This design was run with modified .lib files in place of the original ASAP7 PDK's. Gate delays, capacitances and power were changed (see the excerpt below), so these are not the results of the original ASAP7. The PDK's .lef, .gds and wire RC files are unchanged.

## config.mk

```make
export PLATFORM = asap7
export DESIGN_NAME = ssd_port_arbiter
export DESIGN_NICKNAME = d
export VERILOG_FILES = /design/src/rtl/ssd_port_arbiter.sv
export SDC_FILE = /design/constraint.sdc
export NUM_CORES = 1
export LEC_CHECK = 0
export ABC_CLOCK_PERIOD_IN_PS = 1405
export BC_NLDM_LIB_FILES = /design/modified/asap7sc7p5t_AO_RVT_FF_nldm_211120.lib /design/modified/asap7sc7p5t_INVBUF_RVT_FF_nldm_220122.lib /design/modified/asap7sc7p5t_OA_RVT_FF_nldm_211120.lib /design/modified/asap7sc7p5t_SIMPLE_RVT_FF_nldm_211120.lib /design/modified/asap7sc7p5t_SEQ_RVT_FF_nldm_220123.lib
export BUFFER_PORTS_ARGS = -buffer_cell BUFx2_ASAP7_75t_R
export CORE_MARGIN = 2
export CORE_UTILIZATION = 30
export CORNER = BC
export DETAILED_ROUTE_END_ITERATION = 12
export GPL_ROUTABILITY_DRIVEN = 0
export HOLD_SLACK_MARGIN = 3.0
export PLACE_DENSITY = 0.61
export SYNTH_ARGS = -nofsm -noshare
export SYNTH_HDL_FRONTEND = slang
export SYNTH_SLANG_ARGS = --single-unit
```

## constraint.sdc

```tcl
# times in ps, capacitances in fF
create_clock -name clk -period 1405 [get_ports clk]
set_input_delay 140.5 -clock clk [delete_from_list [all_inputs] [get_ports clk]]
set_output_delay 140.5 -clock clk [all_outputs]
set_load 5 [all_outputs]
```

## src/rtl/ssd_port_arbiter.sv

```systemverilog
// ssd_port_arbiter: round-robin arbiter sharing the SSD controller command port
// between NUM_REQ block-queue requesters. One command is in flight at a time.
// The grant is held until the SSD signals completion or the watchdog expires.
module ssd_port_arbiter #(
    parameter int unsigned NUM_REQ        = 4,
    parameter int unsigned TIMEOUT_CYCLES = 1024,
    localparam int unsigned GW            = $clog2(NUM_REQ)
) (
    input  logic                    clk,
    input  logic                    rst,

    input  logic [NUM_REQ-1:0]      req_valid,
    output logic [NUM_REQ-1:0]      req_ready,
    input  logic [8*NUM_REQ-1:0]    req_opcode,
    input  logic [64*NUM_REQ-1:0]   req_lba,
    input  logic [32*NUM_REQ-1:0]   req_length,
    input  logic [64*NUM_REQ-1:0]   req_data,
    output logic [NUM_REQ-1:0]      req_done,
    output logic [NUM_REQ-1:0]      req_timeout,

    output logic                    ssd_cmd_valid,
    input  logic                    ssd_cmd_ready,
    output logic [7:0]              ssd_opcode,
    output logic [63:0]             ssd_lba,
    output logic [31:0]             ssd_length,
    output logic [63:0]             ssd_data,
    input  logic                    ssd_data_ready,

    output logic                    busy,
    output logic [GW-1:0]           grant_id,
    output logic [15:0]             timeout_count
);

    // Timer only has to reach TIMEOUT_CYCLES-1.
    localparam int unsigned TW = $clog2(TIMEOUT_CYCLES);

    typedef enum logic [1:0] {StIdle, StIssue, StWaitDone} state_e;

    state_e               state_q, state_d;
    logic [GW-1:0]        last_grant_q;
    logic [GW-1:0]        grant_id_q;
    logic [TW-1:0]        timer_q;
    logic [15:0]          timeout_count_q;
    logic [7:0]           opcode_q;
    logic [63:0]          lba_q;
    logic [31:0]          length_q;
    logic [63:0]          data_q;
    logic [NUM_REQ-1:0]   done_q;
    logic [NUM_REQ-1:0]   timeout_q;

    logic                 win_found;
    logic [GW-1:0]        win_idx;
    logic                 expire;

    assign expire = (timer_q == TW'(TIMEOUT_CYCLES - 1));

    // Round-robin search: first valid requester at or after last_grant+1.
    // Scanning downward lets the closest candidate overwrite farther ones.
    always_comb begin
        int            idx;
        logic [GW-1:0] sel;
        win_found = 1'b0;
        win_idx   = '0;
        idx       = 0;
        sel       = '0;
        for (int k = int'(NUM_REQ); k >= 1; k--) begin
            idx = (int'(last_grant_q) + k) % int'(NUM_REQ);
            sel = GW'(idx);
            if (req_valid[sel]) begin
                win_found = 1'b1;
                win_idx   = sel;
            end
        end
    end

    // State register.
    always_ff @(posedge clk or posedge rst) begin
        if (rst) begin
            state_q <= StIdle;
        end else begin
            state_q <= state_d;
        end
    end

    // Next-state logic; completion takes priority over watchdog expiry.
    always_comb begin
        state_d = state_q;
        unique case (state_q)
            StIdle:     if (win_found) state_d = StIssue;
            StIssue:    if (ssd_cmd_ready) state_d = StWaitDone;
            StWaitDone: if (ssd_data_ready || expire) state_d = StIdle;
            default:    state_d = StIdle;
        endcase
    end

    // Outputs decoded from the current state.
    always_comb begin
        req_ready     = '0;
        ssd_cmd_valid = 1'b0;
        busy          = (state_q != StIdle);
        if (state_q == StIdle && win_found) begin
            req_ready = NUM_REQ'(1) << win_idx;
        end
        if (state_q == StIssue) begin
            ssd_cmd_valid = 1'b1;
        end
    end

    // Command capture, watchdog timer, completion pulses and round-robin pointer.
    always_ff @(posedge clk or posedge rst) begin
        if (rst) begin
            last_grant_q    <= GW'(NUM_REQ - 1);
            grant_id_q      <= '0;
            timer_q         <= '0;
            timeout_count_q <= '0;
            opcode_q        <= '0;
            lba_q           <= '0;
            length_q        <= '0;
            data_q          <= '0;
            done_q          <= '0;
            timeout_q       <= '0;
        end else begin
            done_q    <= '0;
            timeout_q <= '0;
            unique case (state_q)
                StIdle: begin
                    if (win_found) begin
                        opcode_q   <= req_opcode[8*int'(win_idx) +: 8];
                        lba_q      <= req_lba[64*int'(win_idx) +: 64];
                        length_q   <= req_length[32*int'(win_idx) +: 32];
                        data_q     <= req_data[64*int'(win_idx) +: 64];
                        grant_id_q <= win_idx;
                    end
                end
                StIssue: begin
                    if (ssd_cmd_ready) begin
                        timer_q <= '0;
                    end
                end
                StWaitDone: begin
                    timer_q <= timer_q + 1'b1;
                    if (ssd_data_ready) begin
                        done_q       <= NUM_REQ'(1) << grant_id_q;
                        last_grant_q <= grant_id_q;
                    end else if (expire) begin
                        timeout_q    <= NUM_REQ'(1) << grant_id_q;
                        last_grant_q <= grant_id_q;
                        if (timeout_count_q != 16'hFFFF) begin
                            timeout_count_q <= timeout_count_q + 16'd1;
                        end
                    end
                end
                default: ;
            endcase
        end
    end

    assign ssd_opcode    = opcode_q;
    assign ssd_lba       = lba_q;
    assign ssd_length    = length_q;
    assign ssd_data      = data_q;
    assign grant_id      = grant_id_q;
    assign timeout_count = timeout_count_q;
    assign req_done      = done_q;
    assign req_timeout   = timeout_q;

endmodule
```

## asap7_excerpts/config.mk

```make
# From asap7/config.mk (excerpt)
# A value set with ?= is a default, which the design's own settings replace.
export DONT_USE_CELLS          = *x1p*_ASAP7* *xp*_ASAP7*
export DONT_USE_CELLS          += SDF* ICG*
export IO_PLACER_H             ?= M4
export IO_PLACER_V             ?= M5
export PLACE_DENSITY ?= 0.60
export MIN_ROUTING_LAYER       ?= M2
export MIN_CLK_ROUTING_LAYER   ?= M4
export MAX_ROUTING_LAYER       ?= M7
```

## asap7_excerpts/tech.lef

```lef
# From asap7/lef/asap7_tech_1x_201209.lef (excerpt)
LAYER M2
  TYPE ROUTING ;
  DIRECTION HORIZONTAL ;
  WIDTH 0.018 ;
  PITCH 0.045 0.036 ;
END M2
LAYER M3
  TYPE ROUTING ;
  DIRECTION VERTICAL ;
  PITCH 0.036 ;
  WIDTH 0.018 ;
END M3
LAYER M4
  TYPE ROUTING ;
  DIRECTION HORIZONTAL ;
  PITCH 0.048 ;
  WIDTH 0.024 ;
END M4
LAYER M5
  TYPE ROUTING ;
  DIRECTION VERTICAL ;
  PITCH 0.048 ;
  WIDTH 0.024 ;
END M5
LAYER M6
  TYPE ROUTING ;
  DIRECTION HORIZONTAL ;
  PITCH 0.064 ;
  WIDTH 0.032 ;
END M6
LAYER M7
  TYPE ROUTING ;
  DIRECTION VERTICAL ;
  PITCH 0.064 ;
  WIDTH 0.032 ;
  TYPE ROUTING ;
  DIRECTION VERTICAL ;
END M7
# From asap7/lef/asap7sc7p5t_28_R_1x_220121a.lef (excerpt)
SITE asap7sc7p5t
  CLASS CORE ;
  SIZE 0.054 BY 0.270 ;
END asap7sc7p5t
```

## asap7_excerpts/setRC.tcl

```tcl
# From asap7/setRC.tcl (excerpt)
# Resistance in kohm and capacitance in fF, per um of wire. Final timing uses extracted values instead.
set_layer_rc -layer M2 -resistance 4.62311E-02 -capacitance 1.84542E-01
set_layer_rc -layer M3 -resistance 3.63251E-02 -capacitance 1.53955E-01
set_layer_rc -layer M4 -resistance 2.03083E-02 -capacitance 1.89434E-01
set_layer_rc -layer M5 -resistance 1.93005E-02 -capacitance 1.71593E-01
set_layer_rc -layer M6 -resistance 1.18619E-02 -capacitance 1.76146E-01
set_layer_rc -layer M7 -resistance 1.25311E-02 -capacitance 1.47030E-01
set_wire_rc -signal -resistance 3.23151E-02 -capacitance 1.73323E-01
set_wire_rc -clock -resistance 5.13971E-02 -capacitance 1.44549E-01
```

## asap7_excerpts/modified/cells.lib

```liberty
/* modified .lib: these are not the original PDK's values */
/* Excerpt of the modified library that the flow read. Cells: for some kinds of gate, the type with
   the most instances after synthesis (run 1). It also covers part of the worst setup path after
   synthesis (run 1). Delay tables are given for some arcs of that path, cut to the rows and columns
   near its slews and loads. Where several tables fit an arc's edges, the slowest sets its delay;
   tables that set no delay on this path are left out. The other tables are samples, cut to their
   first index points. All files have the units and conditions of the first. Everything else is left
   out. */
/* /design/modified/asap7sc7p5t_AO_RVT_FF_nldm_211120.lib (modified) */
library (asap7sc7p5t_AO_RVT_FF_nldm_211120) {
  delay_model : table_lookup;
  capacitive_load_unit (1,ff);
  leakage_power_unit : "1pW";
  time_unit : "1ps";
  voltage_unit : "1V";
  nom_voltage : 0.77;
  lu_table_template (delay_template_7x7_x1) {
    variable_1 : input_net_transition;
    variable_2 : total_output_net_capacitance;
  }
  power_lut_template (power_template_7x7_x1) {
    variable_1 : input_transition_time;
    variable_2 : total_output_net_capacitance;
  }
  cell (AO221x1_ASAP7_75t_R) {
    area : 0.1458;
    leakage_power () {
      value : 114.898;
    }
    pin (Y) {
      direction : output;
      function : "(A1 * A2) + (B1 * B2) + (C)";
      internal_power () {
        related_pin : "C";
        when : "(!A1 * !A2 * !B1 * !B2)";
        rise_power (power_template_7x7_x1) {
          index_1 ("5, 10");
          index_2 ("0.72, 1.44");
          values ( \
            "0.122634, 0.127547", \
            "0.119037, 0.123719" \
          );
        }
      }
    }
    pin (A1) {
      direction : input;
      capacitance : 0.650254;
    }
    pin (A2) {
      direction : input;
      capacitance : 0.607863;
    }
    pin (B1) {
      direction : input;
      capacitance : 0.707339;
    }
    pin (B2) {
      direction : input;
      capacitance : 0.666607;
    }
    pin (C) {
      direction : input;
      capacitance : 0.662671;
    }
  }
  cell (AOI211x1_ASAP7_75t_R) {
    area : 0.17496;
    pin (Y) {
      direction : output;
      function : "(!A1 * !B * !C) + (!A2 * !B * !C)";
      timing () {
        related_pin : "B";
        timing_sense : negative_unate;
        timing_type : combinational;
        when : "(!A1 * A2 * !C)";
        cell_fall (delay_template_7x7_x1) {
          index_1 ("5, 10, 20, 40");
          index_2 ("0.72, 1.44");
          values ( \
            "6.09063, 7.7271", \
            "7.52738, 9.17065", \
            "9.66586, 11.7507", \
            "12.5023, 15.2958" \
          );
        }
      }
    }
    pin (A1) {
      direction : input;
      capacitance : 1.13555;
    }
    pin (A2) {
      direction : input;
      capacitance : 1.23628;
    }
    pin (B) {
      direction : input;
      capacitance : 1.20909;
    }
    pin (C) {
      direction : input;
      capacitance : 1.314;
    }
  }
}
/* /design/modified/asap7sc7p5t_INVBUF_RVT_FF_nldm_220122.lib (modified) */
library (asap7sc7p5t_INVBUF_RVT_FF_nldm_211120) {
  lu_table_template (delay_template_7x7_x1) {
    variable_1 : input_net_transition;
    variable_2 : total_output_net_capacitance;
  }
  cell (BUFx2_ASAP7_75t_R) {
    area : 0.0729;
    leakage_power () {
      value : 122.64;
    }
    pin (Y) {
      direction : output;
      function : "A";
    }
    pin (A) {
      direction : input;
      capacitance : 0.594353;
    }
  }
  cell (BUFx3_ASAP7_75t_R) {
    area : 0.08748;
    pin (Y) {
      direction : output;
      function : "A";
      timing () {
        related_pin : "A";
        timing_sense : positive_unate;
        timing_type : combinational;
        cell_rise (delay_template_7x7_x1) {
          index_1 ("10, 20, 40");
          index_2 ("5.76, 11.52");
          values ( \
            "26.4966, 34.4573", \
            "30.5916, 38.4877", \
            "36.0907, 44.1253" \
          );
        }
      }
    }
    pin (A) {
      direction : input;
      capacitance : 0.714318;
    }
  }
  cell (INVx1_ASAP7_75t_R) {
    area : 0.04374;
    leakage_power () {
      value : 34.247;
    }
    pin (Y) {
      direction : output;
      function : "!A";
      timing () {
        related_pin : "A";
        timing_sense : negative_unate;
        timing_type : combinational;
        cell_rise (delay_template_7x7_x1) {
          index_1 ("5, 10");
          index_2 ("0.72, 1.44, 2.88");
          values ( \
            "7.61913, 10.5162, 16.1891", \
            "9.78734, 12.9832, 18.6305" \
          );
        }
      }
    }
    pin (A) {
      direction : input;
      capacitance : 0.635856;
    }
  }
}
/* /design/modified/asap7sc7p5t_OA_RVT_FF_nldm_211120.lib (modified) */
library (asap7sc7p5t_OA_RVT_FF_nldm_211120) {
  lu_table_template (delay_template_7x7_x1) {
    variable_1 : input_net_transition;
    variable_2 : total_output_net_capacitance;
  }
  cell (OA211x2_ASAP7_75t_R) {
    area : 0.11664;
    leakage_power () {
      value : 170.299;
    }
    pin (Y) {
      direction : output;
      function : "(A1 * B * C) + (A2 * B * C)";
      timing () {
        related_pin : "A1";
        timing_sense : positive_unate;
        timing_type : combinational;
        cell_rise (delay_template_7x7_x1) {
          index_1 ("5, 10, 20");
          index_2 ("1.44, 2.88");
          values ( \
            "29.8129, 34.255", \
            "31.9992, 36.294", \
            "36.2086, 40.6076" \
          );
        }
      }
    }
    pin (A1) {
      direction : input;
      capacitance : 0.568224;
    }
    pin (A2) {
      direction : input;
      capacitance : 0.59894;
    }
    pin (B) {
      direction : input;
      capacitance : 0.458868;
    }
    pin (C) {
      direction : input;
      capacitance : 0.469624;
    }
  }
}
/* /design/modified/asap7sc7p5t_SIMPLE_RVT_FF_nldm_211120.lib (modified) */
library (asap7sc7p5t_SIMPLE_RVT_FF_nldm_250407) {
  lu_table_template (delay_template_7x7) {
    variable_1 : input_net_transition;
    variable_2 : total_output_net_capacitance;
  }
  power_lut_template (power_template_7x7) {
    variable_1 : input_transition_time;
    variable_2 : total_output_net_capacitance;
  }
  cell (AND2x2_ASAP7_75t_R) {
    area : 0.08748;
    cell_leakage_power : 123.376;
    leakage_power () {
      value : 123.376;
    }
    pin (Y) {
      direction : output;
      function : "(A * B)";
      timing () {
        related_pin : "A";
        timing_sense : positive_unate;
        timing_type : combinational;
        cell_rise (delay_template_7x7) {
          index_1 ("5, 10, 20");
          index_2 ("1.44, 2.88, 5.76");
          values ( \
            "11.7278, 13.736, 17.2001", \
            "12.5106, 14.5169, 17.9764", \
            "13.9077, 15.9246, 19.3943" \
          );
        }
      }
      internal_power () {
        related_pin : "B";
        rise_power (power_template_7x7) {
          index_1 ("5, 10, 20");
          index_2 ("1.44, 2.88");
          values ( \
            "0.814238, 0.841429", \
            "0.801926, 0.825693", \
            "0.786432, 0.801132" \
          );
        }
      }
    }
    pin (A) {
      direction : input;
      capacitance : 0.661667;
    }
    pin (B) {
      direction : input;
      capacitance : 0.675103;
    }
  }
  cell (NAND2x1_ASAP7_75t_R) {
    area : 0.08748;
    cell_leakage_power : 60.6089;
    leakage_power () {
      value : 60.6089;
    }
    pin (Y) {
      direction : output;
      function : "(!A) + (!B)";
      timing () {
        related_pin : "B";
        timing_sense : negative_unate;
        timing_type : combinational;
        cell_rise (delay_template_7x7) {
          index_1 ("20, 40");
          index_2 ("2.88, 5.76");
          values ( \
            "22.7895, 33.0243", \
            "30.0945, 42.0902" \
          );
        }
      }
    }
    pin (A) {
      direction : input;
      capacitance : 1.49978;
    }
    pin (B) {
      direction : input;
      capacitance : 1.50196;
    }
  }
  cell (NOR2x1_ASAP7_75t_R) {
    area : 0.08748;
    cell_leakage_power : 62.3871;
    leakage_power () {
      value : 62.3871;
    }
    pin (Y) {
      direction : output;
      function : "(!A * !B)";
      timing () {
        related_pin : "A";
        timing_sense : negative_unate;
        timing_type : combinational;
        cell_fall (delay_template_7x7) {
          index_1 ("20, 40, 80");
          index_2 ("2.88, 5.76");
          values ( \
            "14.3513, 20.1514", \
            "18.5696, 25.4724", \
            "24.2227, 33.2791" \
          );
        }
      }
    }
    pin (A) {
      direction : input;
      capacitance : 1.11123;
    }
    pin (B) {
      direction : input;
      capacitance : 1.12627;
    }
  }
  cell (OR3x1_ASAP7_75t_R) {
    area : 0.08748;
    cell_leakage_power : 115.035;
    leakage_power () {
      value : 115.035;
    }
    pin (Y) {
      direction : output;
      function : "(A) + (B) + (C)";
      timing () {
        related_pin : "C";
        timing_sense : positive_unate;
        timing_type : combinational;
        cell_fall (delay_template_7x7) {
          index_1 ("10, 20");
          index_2 ("1.44, 2.88, 5.76");
          values ( \
            "27.8383, 32.9482, 41.812", \
            "29.8674, 34.9796, 43.8511" \
          );
        }
      }
    }
    pin (A) {
      direction : input;
      capacitance : 0.875951;
    }
    pin (B) {
      direction : input;
      capacitance : 0.821671;
    }
    pin (C) {
      direction : input;
      capacitance : 0.865999;
    }
  }
  cell (TIEHIx1_ASAP7_75t_R) {
    area : 0.04374;
    cell_leakage_power : 1.52213;
    leakage_power () {
      value : 1.52213;
    }
    pin (H) {
      direction : output;
      function : "1";
    }
  }
  cell (XNOR2x1_ASAP7_75t_R) {
    area : 0.17496;
    cell_leakage_power : 116.498;
    leakage_power () {
      value : 116.498;
    }
    pin (Y) {
      direction : output;
      function : "(A * B) + (!A * !B)";
      timing () {
        related_pin : "A";
        timing_sense : non_unate;
        timing_type : combinational;
        cell_rise (delay_template_7x7) {
          index_1 ("5, 10, 20");
          index_2 ("0.72, 1.44, 2.88");
          values ( \
            "9.78569, 12.4004, 17.4251", \
            "11.8556, 14.4211, 19.4416", \
            "15.124, 18.3044, 23.6691" \
          );
        }
      }
    }
    pin (A) {
      direction : input;
      capacitance : 2.26965;
    }
    pin (B) {
      direction : input;
      capacitance : 2.29397;
    }
  }
}
/* /design/modified/asap7sc7p5t_SEQ_RVT_FF_nldm_220123.lib (modified) */
library (asap7sc7p5t_SEQ_RVT_FF_nldm_220123) {
  lu_table_template (delay_template_7x7) {
    variable_1 : input_net_transition;
    variable_2 : total_output_net_capacitance;
  }
  power_lut_template (passive_power_template_7x1) {
    variable_1 : input_transition_time;
  }
  cell (DFFASRHQNx1_ASAP7_75t_R) {
    area : 0.37908;
    leakage_power () {
      value : 215.458;
    }
    pin (QN) {
      direction : output;
      function : "IQN";
      timing () {
        related_pin : "CLK";
        timing_sense : non_unate;
        timing_type : rising_edge;
        cell_rise (delay_template_7x7) {
          index_1 ("5, 10");
          index_2 ("0.72, 1.44");
          values ( \
            "46.9188, 51.4043", \
            "48.8429, 53.3413" \
          );
        }
      }
    }
    pin (CLK) {
      direction : input;
      capacitance : 0.623908;
      internal_power () {
        when : "(!D * !RESETN * !SETN * !QN)";
        rise_power (passive_power_template_7x1) {
          index_1 ("5, 10, 20");
          values ( \
            "0.39471, 0.388999, 0.383467" \
          );
        }
      }
    }
    pin (D) {
      direction : input;
      capacitance : 0.773052;
    }
    pin (RESETN) {
      direction : input;
      capacitance : 0.995607;
    }
    pin (SETN) {
      direction : input;
      capacitance : 1.44393;
    }
    ff (IQN,IQNN) {
      clear : "!SETN";
      clocked_on : "CLK";
      next_state : "!D";
      preset : "!RESETN";
    }
  }
}
```

The following results are with the modified .lib, not the original.
# The excerpt's cells in the synthesized netlist (run 1)
[synth_cell_usage]
columns = ["cell", "count", "area_um2"]
rows = [
  ["AND2x2", 341, 29.831],
  ["AO221x1", 337, 49.135],
  ["INVx1", 210, 9.185],
  ["DFFASRHQNx1", 208, 78.849],
  ["OA211x2", 168, 19.596],
  ["BUFx2", 164, 11.956],
  ["BUFx3", 11, 0.962],
  ["NAND2x1", 9, 0.787],
  ["NOR2x1", 9, 0.787],
  ["XNOR2x1", 7, 1.225],
  ["OR3x1", 7, 0.612],
  ["AOI211x1", 1, 0.175],
  ["TIEHIx1", 1, 0.044],
  ["types not in the excerpt (22)", 87, 9.827],
  ["all cells", 1560, 212.970],
]

# Cell delays on the worst setup path before layout (run 1)
# No wires, ideal clock.
[synth_path_start]
path_type = "input to output"
input_arrival_ps = 140.5
[synth_arcs]
columns = ["cell", "pins", "edge_in_out", "input_transition_ps", "fanout", "load_cap_fF", "cell_delay_ps"]
rows = [
  ["NOR2x1", "A -> Y", "fall -> rise", 0.0, 3, 3.33, 10.5],
  ["AOI211x1", "B -> Y", "rise -> fall", 18.9, 1, 0.87, 9.8],
  ["OR3x1", "C -> Y", "fall -> fall", 18.9, 3, 2.97, 35.0],
  ["NAND2x1", "B -> Y", "fall -> rise", 23.3, 8, 4.75, 30.8],
  ["BUFx2", "A -> Y", "rise -> rise", 51.1, 10, 7.02, 45.6],
  ["BUFx3", "A -> Y", "rise -> rise", 36.8, 10, 6.97, 36.9],
  ["NOR2x1", "A -> Y", "rise -> fall", 26.5, 1, 5.00, 20.3],
]
[synth_capture]
t_arrival_ps = 329.4
required_time_ps = 1264.5
slack_ps = 935.1

The following results are with the modified .lib, not the original.
==> summary.txt, run 1 <==
Synthesis
  – #FFs+latches synth: roughly 210
  – Post-Syn Area: ~210 µm²
  – Netlist cell types: 35
  – Cells after Synth: 1560
  – Seq/Total Area, Yosys: between 30 and 40%
  – Syn Area/Cell: roughly 0.14 µm²
  – Synth warn: 1

Worst setup path
  – Reg2Reg Capture Point: ssd_length[10]
  – Worst path depth: 6
  – Nature of the critical path endpoint: output pin
  – Worst Path Max Fanout: 62
  – Worst setup SP type: flop
  – Critical path cell sequence: AOI211x1, OR3x1, OR2x4, BUFx3, NOR2x1, BUFx2
  – Crit-path slowest cell: DFFASRHQNx1
  – WP buf/inv: 2
  – R2R Setup Slk: 833 ps
  – Top delay family on crit path: buffers and inverters
  – Critical R2R Launch: last_grant_q[1]
  – R2r worst-path depth: 7
  – Crit path DAT: ~460 ps
  – Crit-path max cell delay: between 80 and 90 ps
  – Type of the worst setup path: reg2out
  – CP startpoint: last_grant_q[1]
  – Worst Path Required: around 1300 ps

Hold path
  – Hold depth: 1
  – Hold EP: timeout_count[15]
  – HP Class: reg2reg
  – Hold path start: timeout_count[15]

STA
  – Final setup fails: 0
  – Minimum clock period: approximately 600 ps
  – RSZ-0062 raised after global routing: no
  – Max Fclk: 1661 MHz
  – Hold Vio Cnt, Final: 0
  – Setup TNS: 0 ps
  – Final Cycle Share: ~43%
  – Worst Tran Pin Value: 297.6 ps
  – Setup Skew: about 8.7 ps
  – Rel. slew slack: around 7.0%
  – Slew Viols, Final: 0

Drt
  – WL/cell: between 3 and 4 µm
  – DRT iter0 DRCs: just over 900
  – TritonRoute pass-1 iters: 5
  – Final wirelength: 9360 µm
  – # DRC: 0
  – Routed vias: between 20000 and 25000
  – Antenna viol nets, final: 0
  – Via-to-Cell Ratio: approximately 7.8

Clocking
  – Clock slew at reported path FFs: between 20 and 25 ps
  – CTS root buffer: BUFx8
  – Bufs on Longest Clock Path: 3
  – Worst-Skew Late Latency: about 100 ps
  – Total CTS buffers: 14
  – CTS tree: done
  – CTS Hold Bufs: 0
  – CTS H-tree depth: 1
  – TritonCTS Sinks: about 210
  – Setup Fix Bufs, Post-CTS: 0
  – Resized cells post-CTS: 0

Final layout
  – Finished Layout Cells: ~2800
  – Area occupied by multi-input gates: about 110 µm²
  – Antenna cells: 0
  – Synth-to-Final Area Change: 35.60%
  – Register Area: approximately 79 µm²
  – Filler cell count: between 3000 and 4000
  – Final #Nets: 3187
  – Fraction of layout cells with a size suffix above 1: around three fifths

Die
  – Initial core utilization: between 30% and 40%
  – Die ar.: about 940 µm²
  – Core Area: between 700 and 800 µm²
  – Ports: slightly below 900
  – Core Rows: around 100
  – Die width: between 30 and 40 µm
  – Die H: 30.64 µm

Pwr
  – Power density cells: 6453 nW/µm²
  – Maximum vdd drop: roughly 3.2 mV
  – Leakage: roughly 200 nW

Job
  – Max-cap violation count: 0

Placed design
  – Number of cells after detailed placement: 2735
  – Final HPWL DP: about 7300 µm
  – IO Port Bufs: ~880

GRT
  – Largest net degree at the start of global routing: 123
  – Global-route wire length before repair: 12840 µm
  – Number of global-route vias before repair: about 19000
  – Global route overflow: 0
  – GRT Overall Usage: between 10% and 20%

Run status
  – Status: complete, no violations
==> cell usage after synthesis <==
library cell | instances | share of area (%)
BUFx3 | 11 | 0.45
NOR3x1 | 1 | 0.075
AO21x2 | 1 | 0.048
OR4x1 | 3 | 0.14
TIEHIx1 | 1 | 0.021
OA211x2 | 168 | 9.2
XNOR2x2 | 5 | 0.38
AO22x1 | 2 | 0.12
BUFx2 | 164 | 5.6
OR4x2 | 4 | 0.22
OR3x1 | 7 | 0.29
OR3x2 | 5 | 0.24
DFFASRHQNx1 | 208 | 37
INVx1 | 210 | 4.3
AND4x1 | 6 | 0.29
AND2x2 | 341 | 14
OAI22x1 | 1 | 0.068
OR5x1 | 2 | 0.11
AO21x1 | 9 | 0.37
AO221x1 | 337 | 23
XNOR2x1 | 7 | 0.58
OR2x2 | 6 | 0.25
NOR2x1 | 9 | 0.37
AOI211x1 | 1 | 0.082
OA222x2 | 1 | 0.082
AOI21x1 | 8 | 0.44
OAI21x1 | 8 | 0.44
OR5x2 | 1 | 0.062
OR3x4 | 5 | 0.31
BUFx12f | 1 | 0.12
BUFx6f | 1 | 0.068
OA21x2 | 9 | 0.43
AND3x1 | 7 | 0.29
NAND2x1 | 9 | 0.37
AOI22x1 | 1 | 0.068
==> cells in the final DEF (no fill, tap or decap), types with 4 or more instances in the layout <==
cell,synthesis,routed
OR3x4,5,5
AND2x2,341,341
BUFx2,164,879
OA211x2,168,168
AND3x1,7,7
AO21x1,9,9
BUFx16f,0,14
AND4x1,6,6
TIEHIx1,1,208
OA21x2,9,9
OR4x2,4,4
BUFx6f,1,10
DFFASRHQNx1,208,208
OAI21x1,8,8
AO221x1,337,336
BUFx3,11,10
OR3x2,5,5
OR3x1,7,7
INVx1,210,212
XNOR2x2,5,5
NAND2x1,9,7
OR2x2,6,5
AOI21x1,8,8
XNOR2x1,7,7
NOR2x1,9,9
==> cell families after synthesis <==
kind of cell | share of synthesized area (%)
buffers and inverters | 10.57
AO/OA/AOI/OAI | 34.42
other | 0.02054
XOR/XNOR | 0.9516
AND/OR/NAND/NOR | 17.01
flip-flops | 37.02
==> stage by stage <==
stage | util [%] | hold slack (ps) | cell area [µm²] | total power [mW] | worst slack (ps)
CTS | 40.99 | 51.75 | 288.1 | 1.856 | 782.2
global route | 41.08 | 54.57 | 288.8 | 1.915 | 780.7
detailed placement | 40.18 | 53.73 | 282.5 | 1.621 | 767.0
finish | 41.08 | 54.04 | 288.8 | 1.864 | 802.8
floorplan | - | 51.77 | 222.0 | 1.365 | 227.7
global placement | 40.18 | 53.57 | 282.5 | 1.614 | 771.5
==> worst reg2reg max path: stages (launching register included) <==
cell,delay [ps]
DFFASRHQNx1,85
AOI211x1,17
OR3x1,41
OR2x4,53
BUFx3,86
BUFx3,141
AO221x1,95
OA211x2,43
==> worst max path at each step <==
stage                       to
6_report          req_ready[2]
5_1_grt           req_ready[2]
4_1_cts           req_ready[2]
3_5_place_dp      ssd_data[61]
3_3_place_gp      ssd_data[61]
2_1_floorplan  last_grant_q[0]
==> sequential cells by signal, summed over array words and instances (netlist names), 4 cells and up <==
| signal | cells |
|---|---|
| timer_q | 10 |
| ssd_data | 64 |
| ssd_lba | 64 |
| ssd_length | 32 |
| req_done | 4 |
| req_timeout | 4 |
| ssd_opcode | 8 |
| timeout_count | 16 |
==> per-layer routing <==
metal	GRT usage, %	routed length [µm]
M5	6.801	1070
M2	21.38	2633
M3	18.99	3665
M4	8.559	1990
M7	0	0
M6	0	0
==> report_power, final <==
group	switching (mW)	internal, mW
Sequential	0.0356	0.443
Combinational	0.597	0.550
Clock	0.100	0.138
Total	0.732	1.13
==> area by class of cell <==
| type | count | area share (%) |
|---|---|---|
| Tap cell | 246 | 2.484 |
| Clock inverter | 9 | 0.4493 |
| Sequential cell | 208 | 27.30 |
| Multi-Input combinational cell | 964 | 38.69 |
| Timing Repair Buffer | 901 | 23.22 |
| Inverter | 210 | 3.191 |
| Tie cell | 208 | 3.150 |
| Clock buffer | 15 | 1.515 |
No activity file was read; power rests on OpenSTA's default activity.
==> inputs of run 2 (changes only) <==
--- a/config.mk
+++ b/config.mk
@@ -5,7 +5,7 @@
 export SDC_FILE = /design/constraint.sdc
 export NUM_CORES = 1
 export LEC_CHECK = 0
-export ABC_CLOCK_PERIOD_IN_PS = 1405
+export ABC_CLOCK_PERIOD_IN_PS = 580
 export BC_NLDM_LIB_FILES = /design/modified/asap7sc7p5t_AO_RVT_FF_nldm_211120.lib /design/modified/asap7sc7p5t_INVBUF_RVT_FF_nldm_220122.lib /design/modified/asap7sc7p5t_OA_RVT_FF_nldm_211120.lib /design/modified/asap7sc7p5t_SIMPLE_RVT_FF_nldm_211120.lib /design/modified/asap7sc7p5t_SEQ_RVT_FF_nldm_220123.lib
 export BUFFER_PORTS_ARGS = -buffer_cell BUFx2_ASAP7_75t_R
 export CORE_MARGIN = 2
==> constraint.sdc (replaced) <==
# times in ps, capacitances in fF
create_clock -name clk -period 580 [get_ports clk]
set_input_delay 58 -clock clk [delete_from_list [all_inputs] [get_ports clk]]
set_output_delay 58 -clock clk [all_outputs]
set_load 5 [all_outputs]
The following results are with the modified .lib, not the original.
==> summary.txt, run 2 (synthesis results as in run 1) <==
Run status
  – Status: complete, no violations

Job
  – Max-cap violation count: 0

Pwr
  – Maximum vdd drop: around 5.9 mV
  – Power density cells: roughly 16000 nW/µm²
  – Switching part of the total power: roughly two fifths
  – Sequential Power Share: a little under a quarter
  – Internal Power: between 3 and 4 mW
  – Clock power frac: 12.5%
  – Logic pwr share: a little under two thirds
  – Switching power: ~1.9 mW
  – Leakage: 221.4 nW

Drt
  – M2 WL: 2792 µm
  – Routed vias: between 20000 and 25000
  – Antenna viol nets, final: 0
  – WL M3: around 4000 µm
  – # DRC: 0
  – M4 wire len: ~1900 µm
  – Via-to-Cell Ratio: between 7 and 8
  – Final wirelength: slightly below 10000 µm
  – WL/cell: approximately 3.2 µm
  – DRT iter0 DRCs: around 900
  – TritonRoute pass-1 iters: 5

Hold path
  – Hold depth: 3
  – Hold path start: req_opcode[13]
  – HP Class: in2reg
  – Hold EP: ssd_opcode[5]

Die
  – Die width: slightly above 30 µm
  – Die H: just over 30 µm
  – Core Rows: 98
  – Die ar.: roughly 940 µm²
  – Ports: around 900
  – Core Area: 703.0 µm²
  – Initial core utilization: between 30% and 40%

STA
  – Final setup fails: 0
  – Setup TNS: 0 ps
  – Worst Tran Pin Value: roughly 260 ps
  – Minimum clock period: just under 500 ps
  – Hold Vio Cnt, Final: 0
  – RSZ-0062 raised after global routing: no
  – Slew Viols, Final: 0
  – Rel. slew slack: about a fifth
  – Max Fclk: between 2000 and 2500 MHz
  – Final Cycle Share: roughly 84%
  – Setup Skew: about 7.6 ps

Final layout
  – Finished Layout Cells: 3053
  – Area occupied by multi-input gates: 111.7 µm²
  – Final #Nets: between 3000 and 4000
  – Synth-to-Final Area Change: 46.23%
  – Filler cell count: 3578
  – Commonest non-fill, non-tap cell in the layout: BUFx2
  – Fraction of layout cells with a size suffix above 1: between 60% and 70%
  – Register Area: approximately 80 µm²
  – Commonest cells after routing, fill and taps aside: BUFx2, AND2x2, AO221x1, INVx1
  – Antenna cells: 0

Clocking
  – Total CTS buffers: 15
  – Resized cells post-CTS: 0
  – CTS tree: done
  – Worst-Skew Late Latency: approximately 100 ps
  – CTS H-tree depth: 1
  – TritonCTS Sinks: 208
  – Clock slew at reported path FFs: 27 ps
  – CTS root buffer: BUFx8
  – Bufs on Longest Clock Path: 3

Worst setup path
  – Crit path DAT: 431 ps
  – Worst setup SP type: flop
  – R2r worst-path depth: 6
  – R2R Setup Slk: roughly 130 ps
  – Worst Path Required: 522 ps
  – Type of the worst setup path: reg2out
  – Reg2Reg Capture Point: ssd_data[62]
  – Critical R2R Launch: state_q[1]
  – Nature of the critical path endpoint: output pin
  – Worst Path Max Fanout: 60

Placed design
  – Final HPWL DP: approximately 7600 µm
  – Number of cells after detailed placement: around 2800
  – IO Port Bufs: slightly below 900

GRT
  – Number of global-route vias before repair: between 20000 and 25000
  – GRT Overall Usage: 11.54%
  – Largest net degree at the start of global routing: 85
  – Global route overflow: 0
  – Global-route wire length before repair: around 13000 µm
-- run 2: changes by cell type in the layout (fill, tap and decap cells not counted), sizes merged --
cell / before / now
CKINVDC: 3 / 5
BUF: 916 / 1207
INV: 216 / 215
-- run 2: area by class of cell --
cell class                 instances  share of cell area, %
sequential                       208                  25.32
clock inverter                    10                 0.7022
timing repair buffer            1192                  28.49
clock buffer                      15                  1.404
tie                              208                  2.921
multi-input combinational        964                  35.88
tap                              246                  2.303
inverter                         210                  2.982
-- run 2: critical path, stage by stage, from the launching register on --
cell         delay [ps]
DFFASRHQNx1          80
AOI22x1              18
NOR2x1               12
AO221x2              67
BUFx3                77
AND3x1               19
BUFx2                29
-- run 2: worst max-delay path by stage --
stage	start	to	slack [ps]	cells after the start
2_1_floorplan	rst	last_grant_q[0]	169	1
3_3_place_gp	req_valid[1]	ssd_opcode[6]	163	8
3_5_place_dp	req_valid[1]	ssd_length[19]	158	8
4_1_cts	last_grant_q[0]	req_ready[1]	91	6
5_1_grt	last_grant_q[0]	req_ready[1]	81	6
6_report	last_grant_q[0]	req_ready[1]	91	6
-- run 2: stage by stage --
stage	utilization [%]	setup slack [ps]	power (mW)	hold WS (ps)	instance area [µm²]
floorplan	-	169.4	3.286	51.77	222.1
global placement	40.60	162.5	3.946	53.49	285.4
detailed placement	40.60	157.8	3.960	54.36	285.4
CTS	44.06	91.20	4.893	3.027	309.8
global route	44.30	80.70	5.037	3.001	311.4
finish	44.30	91.31	4.902	6.881	311.4
-- run 2: power groups by stage --
| stage | logic [mW] | clock network [mW] | registers [mW] |
|---|---|---|---|
| after floorplan | 2.12 | 0 | 1.17 |
| after detailed placement | 2.78 | 0 | 1.18 |
| after CTS | 3.12 | 0.618 | 1.16 |
| after global placement | 2.77 | 0 | 1.18 |
| final | 3.13 | 0.611 | 1.16 |
| after global routing | 3.23 | 0.634 | 1.17 |
-- run 2: metal layers --
layer | share of wire (%) | GRT usage [%]
M2 | 29 | 22.79
M3 | 41 | 20.73
M5 | 10 | 6.473
M6 | 0 | 0
M4 | 20 | 7.520
M7 | 0 | 0
-- run 2: what timing repair did --
action                                 in CTS  in global routing
endpoints found under the hold margin     225                 20
setup buffers                               0                  0
hold buffers                              244                 23
==> inputs of run 3 (changes only) <==
--- a/config.mk
+++ b/config.mk
@@ -5,7 +5,7 @@
 export SDC_FILE = /design/constraint.sdc
 export NUM_CORES = 1
 export LEC_CHECK = 0
-export ABC_CLOCK_PERIOD_IN_PS = 580
+export ABC_CLOCK_PERIOD_IN_PS = 460
 export BC_NLDM_LIB_FILES = /design/modified/asap7sc7p5t_AO_RVT_FF_nldm_211120.lib /design/modified/asap7sc7p5t_INVBUF_RVT_FF_nldm_220122.lib /design/modified/asap7sc7p5t_OA_RVT_FF_nldm_211120.lib /design/modified/asap7sc7p5t_SIMPLE_RVT_FF_nldm_211120.lib /design/modified/asap7sc7p5t_SEQ_RVT_FF_nldm_220123.lib
 export BUFFER_PORTS_ARGS = -buffer_cell BUFx2_ASAP7_75t_R
 export CORE_MARGIN = 2
==> constraint.sdc (replaced) <==
# times in ps, capacitances in fF
create_clock -name clk -period 460 [get_ports clk]
set_input_delay 46 -clock clk [delete_from_list [all_inputs] [get_ports clk]]
set_output_delay 46 -clock clk [all_outputs]
set_load 5 [all_outputs]
The following results are with the modified .lib, not the original.
==> summary.txt, run 3 (synthesis results as in run 1) <==
Run status
  – Status: finished with violations
  – Violated checks: slew limit

Pwr
  – Maximum vdd drop: between 10 and 15 mV
  – Leakage: 247.0 nW
  – Clock power frac: between 10% and 20%
  – Power density cells: 20480 nW/µm²
  – Internal Power: roughly 4.3 mW
  – Switching part of the total power: a little over a third
  – Logic pwr share: between 60% and 70%
  – Sequential Power Share: 21.7%
  – Switching power: about 2.5 mW

Die
  – Core Area: approximately 700 µm²
  – Die H: a little over 30 µm
  – Ports: between 800 and 900
  – Die width: about 31 µm
  – Initial core utilization: 30.29%
  – Core Rows: 98
  – Die ar.: ~940 µm²

STA
  – Worst Tran Pin Value: between 300 and 400 ps
  – Setup Skew: 8.257 ps
  – Final Cycle Share: between 90 and 100%
  – Max Fclk: 2268 MHz
  – Hold Vio Cnt, Final: 0
  – Rel. slew slack: -6.217%
  – Final setup fails: 0
  – Minimum clock period: 440.8 ps
  – Setup TNS: 0 ps
  – RSZ-0062 raised after global routing: no
  – Slew Viols, Final: 32

Drt
  – Via-to-Cell Ratio: 7.387
  – Antenna viol nets, final: 0
  – WL/cell: a little over 3 µm
  – TritonRoute pass-1 iters: 5
  – Final wirelength: between 9000 and 10000 µm
  – DRT iter0 DRCs: between 1000 and 1500
  – Routed vias: ~24000
  – # DRC: 0

Worst setup path
  – Worst Path Required: ~410 ps
  – Type of the worst setup path: reg2out
  – WP buf/inv: 2
  – Crit-path slowest cell: DFFASRHQNx1
  – Reg2Reg Capture Point: ssd_lba[7]
  – Top delay family on crit path: buffers and inverters
  – Worst Path Max Fanout: between 40 and 50
  – R2R Setup Slk: approximately 22 ps
  – Critical path cell sequence: AOI22x1, NOR2x1, AO221x2, BUFx6f, AND3x1, BUFx2
  – Crit path DAT: just under 400 ps
  – Crit-path max cell delay: slightly below 80 ps
  – Worst path depth: 6
  – Critical R2R Launch: last_grant_q[1]
  – Nature of the critical path endpoint: output pin
  – R2r worst-path depth: 8
  – Worst setup SP type: flop

Clocking
  – Bufs on Longest Clock Path: 3
  – TritonCTS Sinks: around 210
  – CTS Hold Bufs: between 500 and 600
  – CTS tree: done
  – Setup Fix Bufs, Post-CTS: 0
  – CTS root buffer: BUFx8
  – Clock slew at reported path FFs: approximately 19 ps
  – CTS H-tree depth: 1
  – Worst-Skew Late Latency: 102 ps
  – Total CTS buffers: 15
  – Resized cells post-CTS: 0

Final layout
  – Commonest non-fill, non-tap cell in the layout: BUFx2
  – Filler cell count: 3638
  – Antenna cells: 0
  – Final #Nets: ~3700
  – Synth-to-Final Area Change: 54.61%
  – Commonest cells after routing, fill and taps aside: BUFx2, AND2x2, AO221x1, INVx1
  – Fin area: 329.3 µm²
  – Fraction of layout cells with a size suffix above 1: between 60% and 70%

GRT
  – GRT Overall Usage: a little under an eighth
  – Number of global-route vias before repair: roughly 22000
  – Global-route wire length before repair: between 10000 and 15000 µm
  – Global route overflow: 0
  – Largest net degree at the start of global routing: 172

Placed design
  – IO Port Bufs: around 880
  – Final HPWL DP: 7663 µm
  – Placed Instance Area: between 200 and 300 µm²

Hold path
  – HP Class: in2reg
  – Hold depth: 4
  – Hold EP: req_done[3]
  – Hold path start: ssd_data_ready

Job
  – Max-cap violation count: 0
==> run 3: final cells by class <==
cell class                 count  area [µm²]  share of cell area, %
timing repair buffer        1445       107.6                  32.67
tie                          208       9.098                  2.763
sequential                   208       78.85                  23.95
tap                          246       7.173                  2.179
clock inverter                10       1.181                 0.3587
multi-input combinational    964       111.7                  33.93
clock buffer                  15       4.374                  1.328
inverter                     210       9.287                  2.821
==> run 3: worst min-delay path, stage by stage <==
cell and delay (ps):
BUFx2 17, BUFx2 24, BUFx2 30, AND4x1 13
==> run 3: worst max-delay path by stage <==
stage / start / end / slack, ps
2_1_floorplan: rst / last_grant_q[0] / 61
3_3_place_gp: req_valid[1] / ssd_lba[24] / 79
3_5_place_dp: req_valid[1] / ssd_lba[22] / 77
4_1_cts: last_grant_q[0] / req_ready[1] / 14
5_1_grt: last_grant_q[0] / req_ready[1] / 6
6_report: last_grant_q[0] / req_ready[1] / 19
==> run 3: power groups by stage <==
| stage | sequential, mW | combinational [mW] | clock [mW] |
|---|---|---|---|
| 3_3_place_gp | 1.48 | 3.51 | 0 |
| 4_1_cts | 1.46 | 4.52 | 0.743 |
| 5_1_grt | 1.47 | 4.68 | 0.765 |
| 6_report | 1.46 | 4.54 | 0.738 |
| 2_1_floorplan | 1.47 | 2.67 | 0 |
| 3_5_place_dp | 1.49 | 3.53 | 0 |
==> run 3: metrics by stage <==
| stage | power, mW | utilization (%) | hold WS, ps | cells | setup WS (ps) |
|---|---|---|---|---|---|
| floorplan | 4.143 | - | 51.77 | 1767 | 61.38 |
| global placement | 4.997 | 40.66 | 53.66 | 2761 | 79.01 |
| detailed placement | 5.014 | 40.66 | 54.13 | 2761 | 76.55 |
| CTS | 6.722 | 46.83 | 3.243 | 3305 | 14.42 |
| global route | 6.918 | 46.84 | 5.218 | 3306 | 6.283 |
| finish | 6.743 | 46.84 | 10.21 | 3306 | 19.17 |
==> run 3: metal layers <==
metal	track usage, %	wire length, µm	part of all wire, %
M3	22.00	4196	42
M4	8.244	2064	21
M2	22.54	2688	27
M7	0.05935	6	0.060
M6	0.006458	0	0
M5	6.388	1022	10
